**config.mk**
```make
export PLATFORM = ihp-sg13g2
export DESIGN_NAME = noc_traffic_gen
export DESIGN_NICKNAME = d
export VERILOG_FILES = /design/src/rtl/noc_traffic_gen.sv
export SDC_FILE = /design/constraint.sdc
export NUM_CORES = 1
export LEC_CHECK = 0
export BUFFER_PORTS_ARGS = -buffer_cell sg13g2_buf_4
export CORE_MARGIN = 20
export CORE_UTILIZATION = 30
export CTS_CLUSTER_DIAMETER = 80
export DETAILED_ROUTE_END_ITERATION = 6
export HOLD_SLACK_MARGIN = 0.05
export SLEW_MARGIN = 20
export SYNTH_ARGS = -nofsm -noshare
export SYNTH_HDL_FRONTEND = slang
export SYNTH_SLANG_ARGS = --single-unit
```
**constraint.sdc**
```tcl
create_clock -name clk -period 5.4 [get_ports clk]
set_input_delay 0.27 -clock clk [delete_from_list [all_inputs] [get_ports clk]]
set_output_delay 0.27 -clock clk [all_outputs]
set_load 0.01 [all_outputs]
```
**src/rtl/noc_traffic_gen.sv**
```systemverilog
// noc_traffic_gen
// ---------------------------------------------------------------------------
// Packet injector for one mesh-NoC node. It drives a router's local write
// port, honours the router FIFO's full/almost_full backpressure, and offers
// four destination modes, run/stop control and stall statistics.
//
// Ports
//   clk          : single clock, rising edge
//   reset        : asynchronous, active-high
//   start        : one-cycle pulse, begins a run (ignored while running)
//   enable       : injection slot grant
//   full         : router FIFO full
//   almost_full  : router FIFO has one slot left
//   mode         : 0 fixed, 1 round-robin, 2 random (LFSR), 3 broadcast
//   fixed_dest   : destination for mode 0
//   num_packets  : flit budget, 0 = unlimited
//   dataOut      : flit {seq, src, dest, 1'b1}
//   write        : flit valid
//   done         : budget exhausted
//   sent_count   : flits issued in this run
//   stall_count  : cycles blocked by backpressure (saturating)
// ---------------------------------------------------------------------------
module noc_traffic_gen #(
    parameter int          ID        = 0,
    parameter int          DATA_W    = 16,
    parameter int          ID_W      = 2,
    parameter int          NUM_NODES = 4,
    parameter int          CNT_W     = 16,
    parameter logic [15:0] LFSR_SEED = 16'hACE1
) (
    input  logic              clk,
    input  logic              reset,
    input  logic              start,
    input  logic              enable,
    input  logic              full,
    input  logic              almost_full,
    input  logic [1:0]        mode,
    input  logic [ID_W-1:0]   fixed_dest,
    input  logic [CNT_W-1:0]  num_packets,
    output logic [DATA_W-1:0] dataOut,
    output logic              write,
    output logic              done,
    output logic [CNT_W-1:0]  sent_count,
    output logic [CNT_W-1:0]  stall_count
);

    localparam int SEQ_W = DATA_W - 2*ID_W - 1;

    // Node-index arithmetic is done one bit wider so NUM_NODES = 2^ID_W fits.
    localparam logic [ID_W:0]   NODES      = (ID_W+1)'(NUM_NODES);
    localparam logic [ID_W:0]   ONE_X      = (ID_W+1)'(1);
    localparam logic [ID_W-1:0] SELF       = ID_W'(ID);
    localparam logic [ID_W-1:0] RR_INIT    = ID_W'((ID + 1) % NUM_NODES);
    // Lowest and highest node other than ourselves: broadcast group bounds.
    localparam logic [ID_W-1:0] FIRST_PEER = (ID == 0) ? ID_W'(1) : ID_W'(0);
    localparam logic [ID_W-1:0] LAST_PEER  = (ID == NUM_NODES-1) ? ID_W'(NUM_NODES-2)
                                                                 : ID_W'(NUM_NODES-1);

    typedef enum logic [1:0] {IDLE, RUN, DONE} state_t;

    state_t             state_reg;
    logic [1:0]         mode_reg;
    logic [ID_W-1:0]    fixed_dest_reg;
    logic [CNT_W-1:0]   budget_reg;
    logic [SEQ_W-1:0]   seq_reg;
    logic [ID_W-1:0]    rr_ptr_reg;
    logic [ID_W-1:0]    bc_ptr_reg;
    logic [15:0]        lfsr_reg;

    logic               blocked;
    logic               issue;
    logic [ID_W-1:0]    dest_sel;
    logic [15:0]        lfsr_next;
    logic [CNT_W-1:0]   sent_next;

    // Next node modulo NUM_NODES.
    function automatic logic [ID_W-1:0] succ(input logic [ID_W-1:0] n);
        logic [ID_W:0] t;
        t = {1'b0, n} + ONE_X;
        if (t >= NODES)
            t = '0;
        return t[ID_W-1:0];
    endfunction

    // Next node modulo NUM_NODES, never landing on ourselves.
    function automatic logic [ID_W-1:0] peer_succ(input logic [ID_W-1:0] n);
        logic [ID_W-1:0] s;
        s = succ(n);
        if (s == SELF)
            s = succ(s);
        return s;
    endfunction

    // Fold the LFSR low bits into range (one subtraction suffices because
    // NUM_NODES > 2^(ID_W-1)), then steer self-addressing to the next node.
    function automatic logic [ID_W-1:0] rand_dest(input logic [ID_W-1:0] v);
        logic [ID_W:0]   ext;
        logic [ID_W-1:0] d;
        ext = {1'b0, v};
        if (ext >= NODES)
            ext = ext - NODES;
        d = ext[ID_W-1:0];
        if (d == SELF)
            d = RR_INIT;
        return d;
    endfunction

    always_comb begin
        // The FIFO flags lag by one cycle, so a flit already on the wire
        // must be counted against the last free slot.
        blocked   = (write & almost_full) | (~write & full);
        issue     = (state_reg == RUN) & enable & ~blocked;
        lfsr_next = {lfsr_reg[14:0], lfsr_reg[15] ^ lfsr_reg[13] ^ lfsr_reg[12] ^ lfsr_reg[10]};
        sent_next = sent_count + CNT_W'(1);
        dest_sel  = fixed_dest_reg;
        case (mode_reg)
            2'd1:    dest_sel = rr_ptr_reg;
            2'd2:    dest_sel = rand_dest(lfsr_reg[ID_W-1:0]);
            2'd3:    dest_sel = bc_ptr_reg;
            default: dest_sel = fixed_dest_reg;
        endcase
    end

    always_ff @(posedge clk or posedge reset) begin
        if (reset) begin
            state_reg      <= IDLE;
            mode_reg       <= '0;
            fixed_dest_reg <= '0;
            budget_reg     <= '0;
            seq_reg        <= '0;
            rr_ptr_reg     <= RR_INIT;
            bc_ptr_reg     <= FIRST_PEER;
            lfsr_reg       <= LFSR_SEED;
            dataOut        <= '0;
            write          <= 1'b0;
            done           <= 1'b0;
            sent_count     <= '0;
            stall_count    <= '0;
        end else begin
            write <= 1'b0;
            case (state_reg)
                IDLE, DONE: begin
                    if (start) begin
                        state_reg      <= RUN;
                        mode_reg       <= mode;
                        fixed_dest_reg <= fixed_dest;
                        budget_reg     <= num_packets;
                        seq_reg        <= '0;
                        sent_count     <= '0;
                        stall_count    <= '0;
                        done           <= 1'b0;
                        rr_ptr_reg     <= RR_INIT;
                        bc_ptr_reg     <= FIRST_PEER;
                    end
                end
                RUN: begin
                    if (enable && blocked && (stall_count != '1))
                        stall_count <= stall_count + CNT_W'(1);
                    if (issue) begin
                        dataOut    <= {seq_reg, SELF, dest_sel, 1'b1};
                        write      <= 1'b1;
                        sent_count <= sent_next;
                        case (mode_reg)
                            2'd1: begin
                                rr_ptr_reg <= peer_succ(rr_ptr_reg);
                                seq_reg    <= seq_reg + SEQ_W'(1);
                            end
                            2'd2: begin
                                lfsr_reg <= lfsr_next;
                                seq_reg  <= seq_reg + SEQ_W'(1);
                            end
                            2'd3: begin
                                // A broadcast group shares one seq number.
                                if (bc_ptr_reg == LAST_PEER) begin
                                    bc_ptr_reg <= FIRST_PEER;
                                    seq_reg    <= seq_reg + SEQ_W'(1);
                                end else begin
                                    bc_ptr_reg <= peer_succ(bc_ptr_reg);
                                end
                            end
                            default: seq_reg <= seq_reg + SEQ_W'(1);
                        endcase
                        if ((budget_reg != '0) && (sent_next == budget_reg)) begin
                            state_reg <= DONE;
                            done      <= 1'b1;
                        end
                    end
                end
                default: state_reg <= IDLE;
            endcase
        end
    end

endmodule

```
==> run summary, run 1 <==
The number of nets at the end of the flow is 614. The initial antenna violation count is 0. Of the cells placed in the final design, the portion with a size suffix greater than 1 is 15.9%. The number of port buffers came out at 73. The clock slew seen by the registers of the worst setup and hold paths came out at 0.03 ns. The number of DRC markers in iteration 0 is 138. The path depth of the worst reg2reg path came out at 6. The count of cells in the finished layout, fillers not included, comes to 597. For this configuration, the core starts out at a cell density of 31.0%. The gate count after technology mapping came out at 491. The worst path uses 32.5% of the clock period. The first-pass GRT wire length came out at 27000 um. The repair_antennas step left the layout with diodes totalling 0. The pin count of the biggest net entering global routing came out at 17. The number of placed instances with taps included came out at 569. The routed wirelength normalized by instance count came out at 29.3 um. The area of the mapped netlist came out at 9210 sq um.

The detailed placer's ending HPWL came out at 14000 um. The path with the worst hold slack has its endpoint at budget_reg[2]. The checks that failed: max-fanout violations. The area added between synthesis and finish came out at 19.0%. The later pin in the worst-skew pair is clocked with a latency of 0.30 ns. The buffers inserted during post-CTS setup optimization came out at 0. The max-fanout violation count is 1. The leakage power summed over all cells is 1250 nW. Counting every sink on the clock net gives 101. For the final routed database, the setup TNS stands at 0 ns. The number of different library cells in the post-synthesis netlist came out at 35.

The congestion estimate from routability-driven global placement came to 0.503. In this run the worst path has a maximum fanout of 8. The maximum buffer depth of the clock tree came out at 2.

Of all cell types, the one taking the most synthesized area is sg13g2_dfrbpq_1. The sum of Metal3 wire segment lengths after detailed routing came out at 7640 um. After synthesis, the cell types taking the most area are sg13g2_dfrbpq_1 (54%), sg13g2_mux2_1 (8.7%), sg13g2_o21ai_1 (5.2%), sg13g2_nand2_1 (3.5%), sg13g2_nand3_1 (2.8%). The flow inserted 0 tap cells. The number of stages on the worst hold path is 3. The endpoint required time on the critical path came out at 5.58 ns.

The worst setup path is captured at a flip-flop. The critical path in this run is classified as reg2reg. The top cell type by area accounts for 53.7% of the synthesized area. The synthesized flop and latch total came out at 101. The transition at the pin with the smallest max-transition slack came out at 0.474 ns. The reg-to-reg startpoint is sent_count[1].

The post-cts gate resize count is 0. The register area share after synthesis is 53.7%. The run finished, with violations left. From bottom edge to top edge, the die measures 215 um.

The type of the tightest min-delay check is in2reg. The count of final max-slew check failures is 0. In the final routing, the length of wire on Metal2 measures 9440 um. Setup repair after global routing left no endpoint under its margin. Buffers inserted during clock tree synthesis total 17. The final number of hold-violating endpoints came out at 0. The Metal4 wire length is 410 um. The CTS tree is done. The cell sitting at the root of the clock tree is a sg13g2_buf_8. The remaining routing DRC violations is 0. The start point of the worst min-delay path is num_packets[2].

The number of warnings printed during yosys synthesis is 1. The total routed wirelength is 17500 um. Measured along the x axis, the die boundary spans 215 um. The worst register-to-register path ends at state_reg[1]. Buffers inserted to repair hold after CTS numbered 0.

The remaining global-route overflow came out at 0. The worst clock skew is 0.00471 ns. The mean post-synth cell area came out at 18.8 sq um. The number of iterations in the first detailed-routing pass came out at 6. The core area is 29700 sq um.

Derived from the worst setup path, the maximum achievable clock frequency is 570 MHz. In the post-synthesis netlist, the cell with the most instances is sg13g2_dfrbpq_1. The setup slack of the most critical reg-to-reg path is 3.64 ns. The launch point of the critical path is sent_count[1]. The remaining antenna violation count after routing is 0. The total power divided by cell area is 221 nW/um^2. The total number of vias is 3852.

The via count normalized by instance count came out at 6.45. Summing all flip-flop and latch instances after layout gives 4950 sq um. The most used flip-flop cell after synthesis is sg13g2_dfrbpq_1.

In the final layout, the multi-input gates occupy 3740 sq um. The number of global-route vias before repair is 3939. The worst relative slew slack came out at 81.1%.

After synthesis, the most frequently instantiated cells are sg13g2_dfrbpq_1 (101), sg13g2_o21ai_1 (53), sg13g2_mux2_1 (44), sg13g2_nand2_1 (44), sg13g2_nand3_1 (28). At the worst endpoint, the arrival time is 1.93 ns. The number of fillers in the final layout is 1842.

The die covers 46300 sq um. The worst setup path is launched from a flip-flop. The row count came out at 45. The max-capacitance violation count came out at 0.

The count of H-tree levels built during CTS is 4. Setup violations remaining at the end of the flow were counted as 0. 76 I/O pins were placed. The worst path needs 1.76 ns of the cycle, external delays included. The overall global routing resource usage is 5.13%.

IR analysis of the VDD net gives a maximum drop of 3.39 mV.
-- stage by stage --
| stage | cell area, sq um | utilization [%] | hold WS [ns] | total power, mW | setup slack [ns] |
|---|---|---|---|---|---|
| after floorplan | 9220 | - | 0.257 | 1.62 | 3.18 |
| after global placement | 10100 | 34.1 | 0.272 | 1.74 | 3.74 |
| after detailed placement | 10100 | 34.1 | 0.280 | 1.76 | 3.67 |
| after CTS | 11000 | 36.9 | 0.111 | 2.44 | 3.65 |
| after global routing | 11000 | 36.9 | 0.129 | 2.51 | 3.52 |
| final | 11000 | 36.9 | 0.133 | 2.42 | 3.64 |
-- metal layers --
| layer | vias up | track usage [%] | share of wire, % |
|---|---|---|---|
| Metal3 | 76 | 8.14 | 44 |
| Metal2 | 1786 | 12.8 | 54 |
| Metal5 | - | 0 | 0.040 |
| Metal4 | 2 | 0.125 | 2.3 |
| Metal1 | 1988 | - | - |
-- power breakdown --
group / internal [mW] / switching [mW]
clock network: 0.449 / 0.221
logic: 0.209 / 0.156
registers: 1.26 / 0.116
-- logic make-up (layout without fill, tap and decap cells) --
| kind of cell | Yosys count | count (layout) | synth area share, % |
|---|---|---|---|
| xor gates and xnor gates | 31 | 31 | 4.89 |
| buffers and inverters | 52 | 157 | 5.58 |
| and+or+nand+nor | 179 | 179 | 18.0 |
| muxes | 45 | 45 | 9.08 |
| other | 1 | 2 | 0.0788 |
| AOI/OAI and AO/OA | 82 | 82 | 8.59 |
| DFF | 101 | 101 | 53.7 |
-- cell type report --
class | instances | share of cell area (%)
clock buffer | 17 | 6.84
clock inverter | 11 | 0.546
multi-input combinational | 337 | 34.1
timing repair buffer | 115 | 12.5
sequential | 101 | 45.2
inverter | 14 | 0.745
tie | 2 | 0.132
-- placed cells by master, fill, tap and decap left out, types with 14 or more instances in the layout --
cell type,instances
sg13g2_a21oi_1,14
sg13g2_buf_1,42
sg13g2_buf_16,16
sg13g2_buf_4,73
sg13g2_dfrbpq_1,101
sg13g2_inv_1,24
sg13g2_mux2_1,44
sg13g2_nand2_1,44
sg13g2_nand3_1,28
sg13g2_nor2_1,22
sg13g2_o21ai_1,53
sg13g2_xnor2_1,14
sg13g2_xor2_1,17
-- how the worst max path moves through the flow --
stage / endpoint / slack, ns / depth (start not counted)
2_1_floorplan: bc_ptr_reg[0] / 3.18 / 1
3_3_place_gp: state_reg[1] / 3.74 / 6
3_5_place_dp: state_reg[1] / 3.67 / 6
4_1_cts: state_reg[1] / 3.65 / 6
5_1_grt: state_reg[1] / 3.52 / 6
6_report: state_reg[1] / 3.64 / 6
-- critical path, stage by stage, from the launching register on --
cell	delay [ns]
sg13g2_dfrbpq_1	0.28
sg13g2_nand4_1	0.36
sg13g2_nor4_2	0.36
sg13g2_mux2_1	0.23
sg13g2_a21oi_1	0.08
sg13g2_and4_1	0.21
sg13g2_a21o_1	0.12
Power figures use the tool's default switching activity.
==> run 2: changes to the inputs <==
Clock period 5.4 ns to 1.68 ns, I/O delays scaled along.
==> run 2 against run 1 <==
Net effect:
- the run still ends with max-fanout violations unresolved
- first-iteration DRC count rose by 25%
- non-clock buffer count increased by 34
- via count up 2.2%
- clock skew shrank 0.0019 ns
- clock power increased to 3.2 times the previous value
- power grew to 3.2 times the previous value
- wire length increased by 2.1%
- flip-flop and latch count unchanged
- cell area rose by 4.2%
- core utilization up 1.6 points
- critical path depth unchanged
- count of clock-buffer cells in the layout did not move
- largest cell class unchanged
==> run summary, run 2 (synthesis gave the netlist of run 1 again) <==
The worst setup path is captured at a flip-flop. The fraction of the cycle the final worst path needs was 87.3% (+55 points). The final number of hold-violating endpoints is 0 (unchanged). The peak supply drop is 29.9 mV (+780%).

In the layout the commonest cells are sg13g2_dfrbpq_1 (101), sg13g2_buf_4 (75), sg13g2_o21ai_1 (53). The number of port buffers came out at 73 (unchanged). The count of H-tree levels built during CTS was 4 (unchanged).

The achievable frequency is 682 MHz (+20%). The tap cell count came out at 0 (unchanged). The count of final max-slew check failures is 0 (unchanged). The share of layout cells above drive strength 1 is 16.2% (+0.25 points).

The clock slew seen by the registers of the worst setup and hold paths came out at 0.03 ns (about the same). The worst clock skew is 0.00282 ns (-0.00189 ns). The row count came out at 45 (unchanged). The transition at the pin with the smallest max-transition slack is 0.322 ns (-0.152 ns). The max-capacitance violation count came out at 0 (unchanged).

The routed wirelength normalized by instance count came out at 28.3 um (-3.4%). The number of global-route vias before repair is 4056 (+3.0%). The leakage power summed over all cells is 1230 nW (-1.6%). TritonCTS built the clock tree. In this run the worst setup path begins at sent_count[2].

The combined area of the multi-input logic cells is 3740 sq um (unchanged). The total routed wirelength was 17900 um (+2.1%). The arrival time of the worst setup path came out at 1.65 ns (-0.28 ns). The remaining antenna violation count after routing came out at 0 (unchanged). The detailed placer's ending HPWL is 13900 um (-0.46%). The remaining global-route overflow came out at 0 (unchanged).

The placer congestion estimate is 0.506 (+0.60%). The register area is 4950 sq um (unchanged). Setup repair after global routing left no endpoint under its margin. The final reports fail on max-fanout violations. The setup slack of the most critical reg-to-reg path is 0.21 ns (-3.43 ns). Clock tree synthesis selected as its root buffer the cell sg13g2_buf_8. In this run the worst hold path is classified as in2async.

The max-fanout violation count is 1 (unchanged). The maximum fanout along the worst path is 7 (-1). The first-pass GRT wire length is 27700 um (+2.7%). The die boundary width is 215 um (unchanged).

The total number of vias is 3936 (+2.2%). The endpoint required time on the critical path is 1.86 ns (-3.72 ns). The worst relative slew slack came out at 87.2% (+6.1 points). The via count normalized by instance count is 6.24 (-3.3%).

The area growth from synthesis to layout is 24.0%. The library cell used most frequently in the layout, excluding fill and tap cells, is sg13g2_dfrbpq_1. The insertion delay of the later-clocked pin in the worst-skew pair came out at 0.30 ns (about the same). The number of DRC markers in iteration 0 came out at 172 (+25%). The number of nets at the end of the flow is 648 (+5.5%). The I/O pin count came to 76 (unchanged). The overall global routing resource usage came to 5.29% (+0.15 points). The clock net sink count is 101 (unchanged). The number of buffers created by CTS is 17 (unchanged). The antenna diode instance count is 0 (unchanged). The die outline height is 215 um (unchanged). The number of endpoints failing setup at the final stage is 0 (unchanged).

The number of iterations in the first detailed-routing pass is 4 (-2). The maximum buffer depth of the clock tree is 2 (unchanged). The remaining routing DRC violations came to 0 (unchanged).

The core area is 29700 sq um (unchanged). The pin count of the biggest net entering global routing came out at 17 (unchanged). The number of fillers in the final layout came out at 1814 (-1.5%). The sum of negative setup slack came out at 0 ns (unchanged).

The setup path with the least slack is of type reg2reg. The run finished, with violations left. The total power divided by cell area came out at 684 nW/um^2 (+210%). The initial antenna violation count came out at 0 (unchanged). The worst setup path is launched from a flip-flop. The full die area came out at 46300 sq um (unchanged). The reg-to-reg startpoint is sent_count[2]. The final period demand of the worst path came out at 1.47 ns (-0.289 ns). The utilization of the core after routing is 38.4% (+1.6 points). The initial standard-cell utilization of the core came out at 31.0% (unchanged).
[run 2: cell count changes in the layout (fill, tap and decap cells not counted)]
cell                  previous run  this run
sg13g2_dlygate4sd3_1             0        21
sg13g2_buf_4                    73        75
sg13g2_inv_1                    24        23
sg13g2_buf_2                     0         4
sg13g2_inv_2                     0         1
sg13g2_buf_1                    42        49
[run 2: timing repair]
item | in CTS | in global routing
hold buffers | 21 | 0
setup buffers | 0 | 2
resized for setup | 0 | 0
endpoints found under the hold margin | 21 | 0
endpoints found under the setup margin | 0 | 2
[run 2: final cells by class]
| type | count | area share [%] |
|---|---|---|
| sequential | 101 | 43.3 |
| timing repair buffer | 149 | 16.0 |
| clock inverter | 11 | 0.524 |
| clock buffer | 17 | 6.56 |
| multi-input combinational | 337 | 32.8 |
| inverter | 14 | 0.731 |
| tie | 2 | 0.127 |
[run 2: where the power goes]
part           internal (mW)  total [mW]  switching [mW]
Combinational          0.708        1.23           0.527
Sequential              4.06        4.42           0.360
Clock                   1.45        2.15           0.707
Total                   6.22        7.81            1.59
[run 2: per-stage QoR]
stage               setup slack (ns)  cell area [sq um]  hold WS [ns]  cells  total power [mW]
floorplan                      0.302               9220         0.180    492              5.19
global placement               0.245              10200         0.255    580              5.63
detailed placement             0.116              10200         0.254    580              5.67
CTS                           0.0946              11400         0.172    629              7.88
global route                  0.0934              11400         0.178    631              8.13
finish                         0.214              11400         0.161    631              7.81
[run 2: final timing paths]
kind | endpoint | cells after the start
max in group asynchronous | seq_reg[3] | 5
hold / removal | lfsr_reg[12] | 3
setup reg to reg | done | 6
hold reg to reg | lfsr_reg[12] | 1
setup / recovery | done | 6
min in group clk | write | 4
[run 2: layer usage]
metal / part of all wire [%] / wire [um] / vias to the layer above / GRT usage, %
Metal1: - / - / 2065 / -
Metal2: 54 / 9680 / 1805 / 13.2
Metal3: 43 / 7760 / 64 / 8.34
Metal4: 2.3 / 418 / 2 / 0.183
Metal5: 0.034 / 6 / - / 0
[run 2: critical path, cell delays in order, from the launching register on]
cell,delay [ns]
sg13g2_dfrbpq_1,0.25
sg13g2_and4_1,0.29
sg13g2_and4_1,0.23
sg13g2_xnor2_1,0.11
sg13g2_nor3_1,0.19
sg13g2_and3_1,0.17
sg13g2_a21o_1,0.10
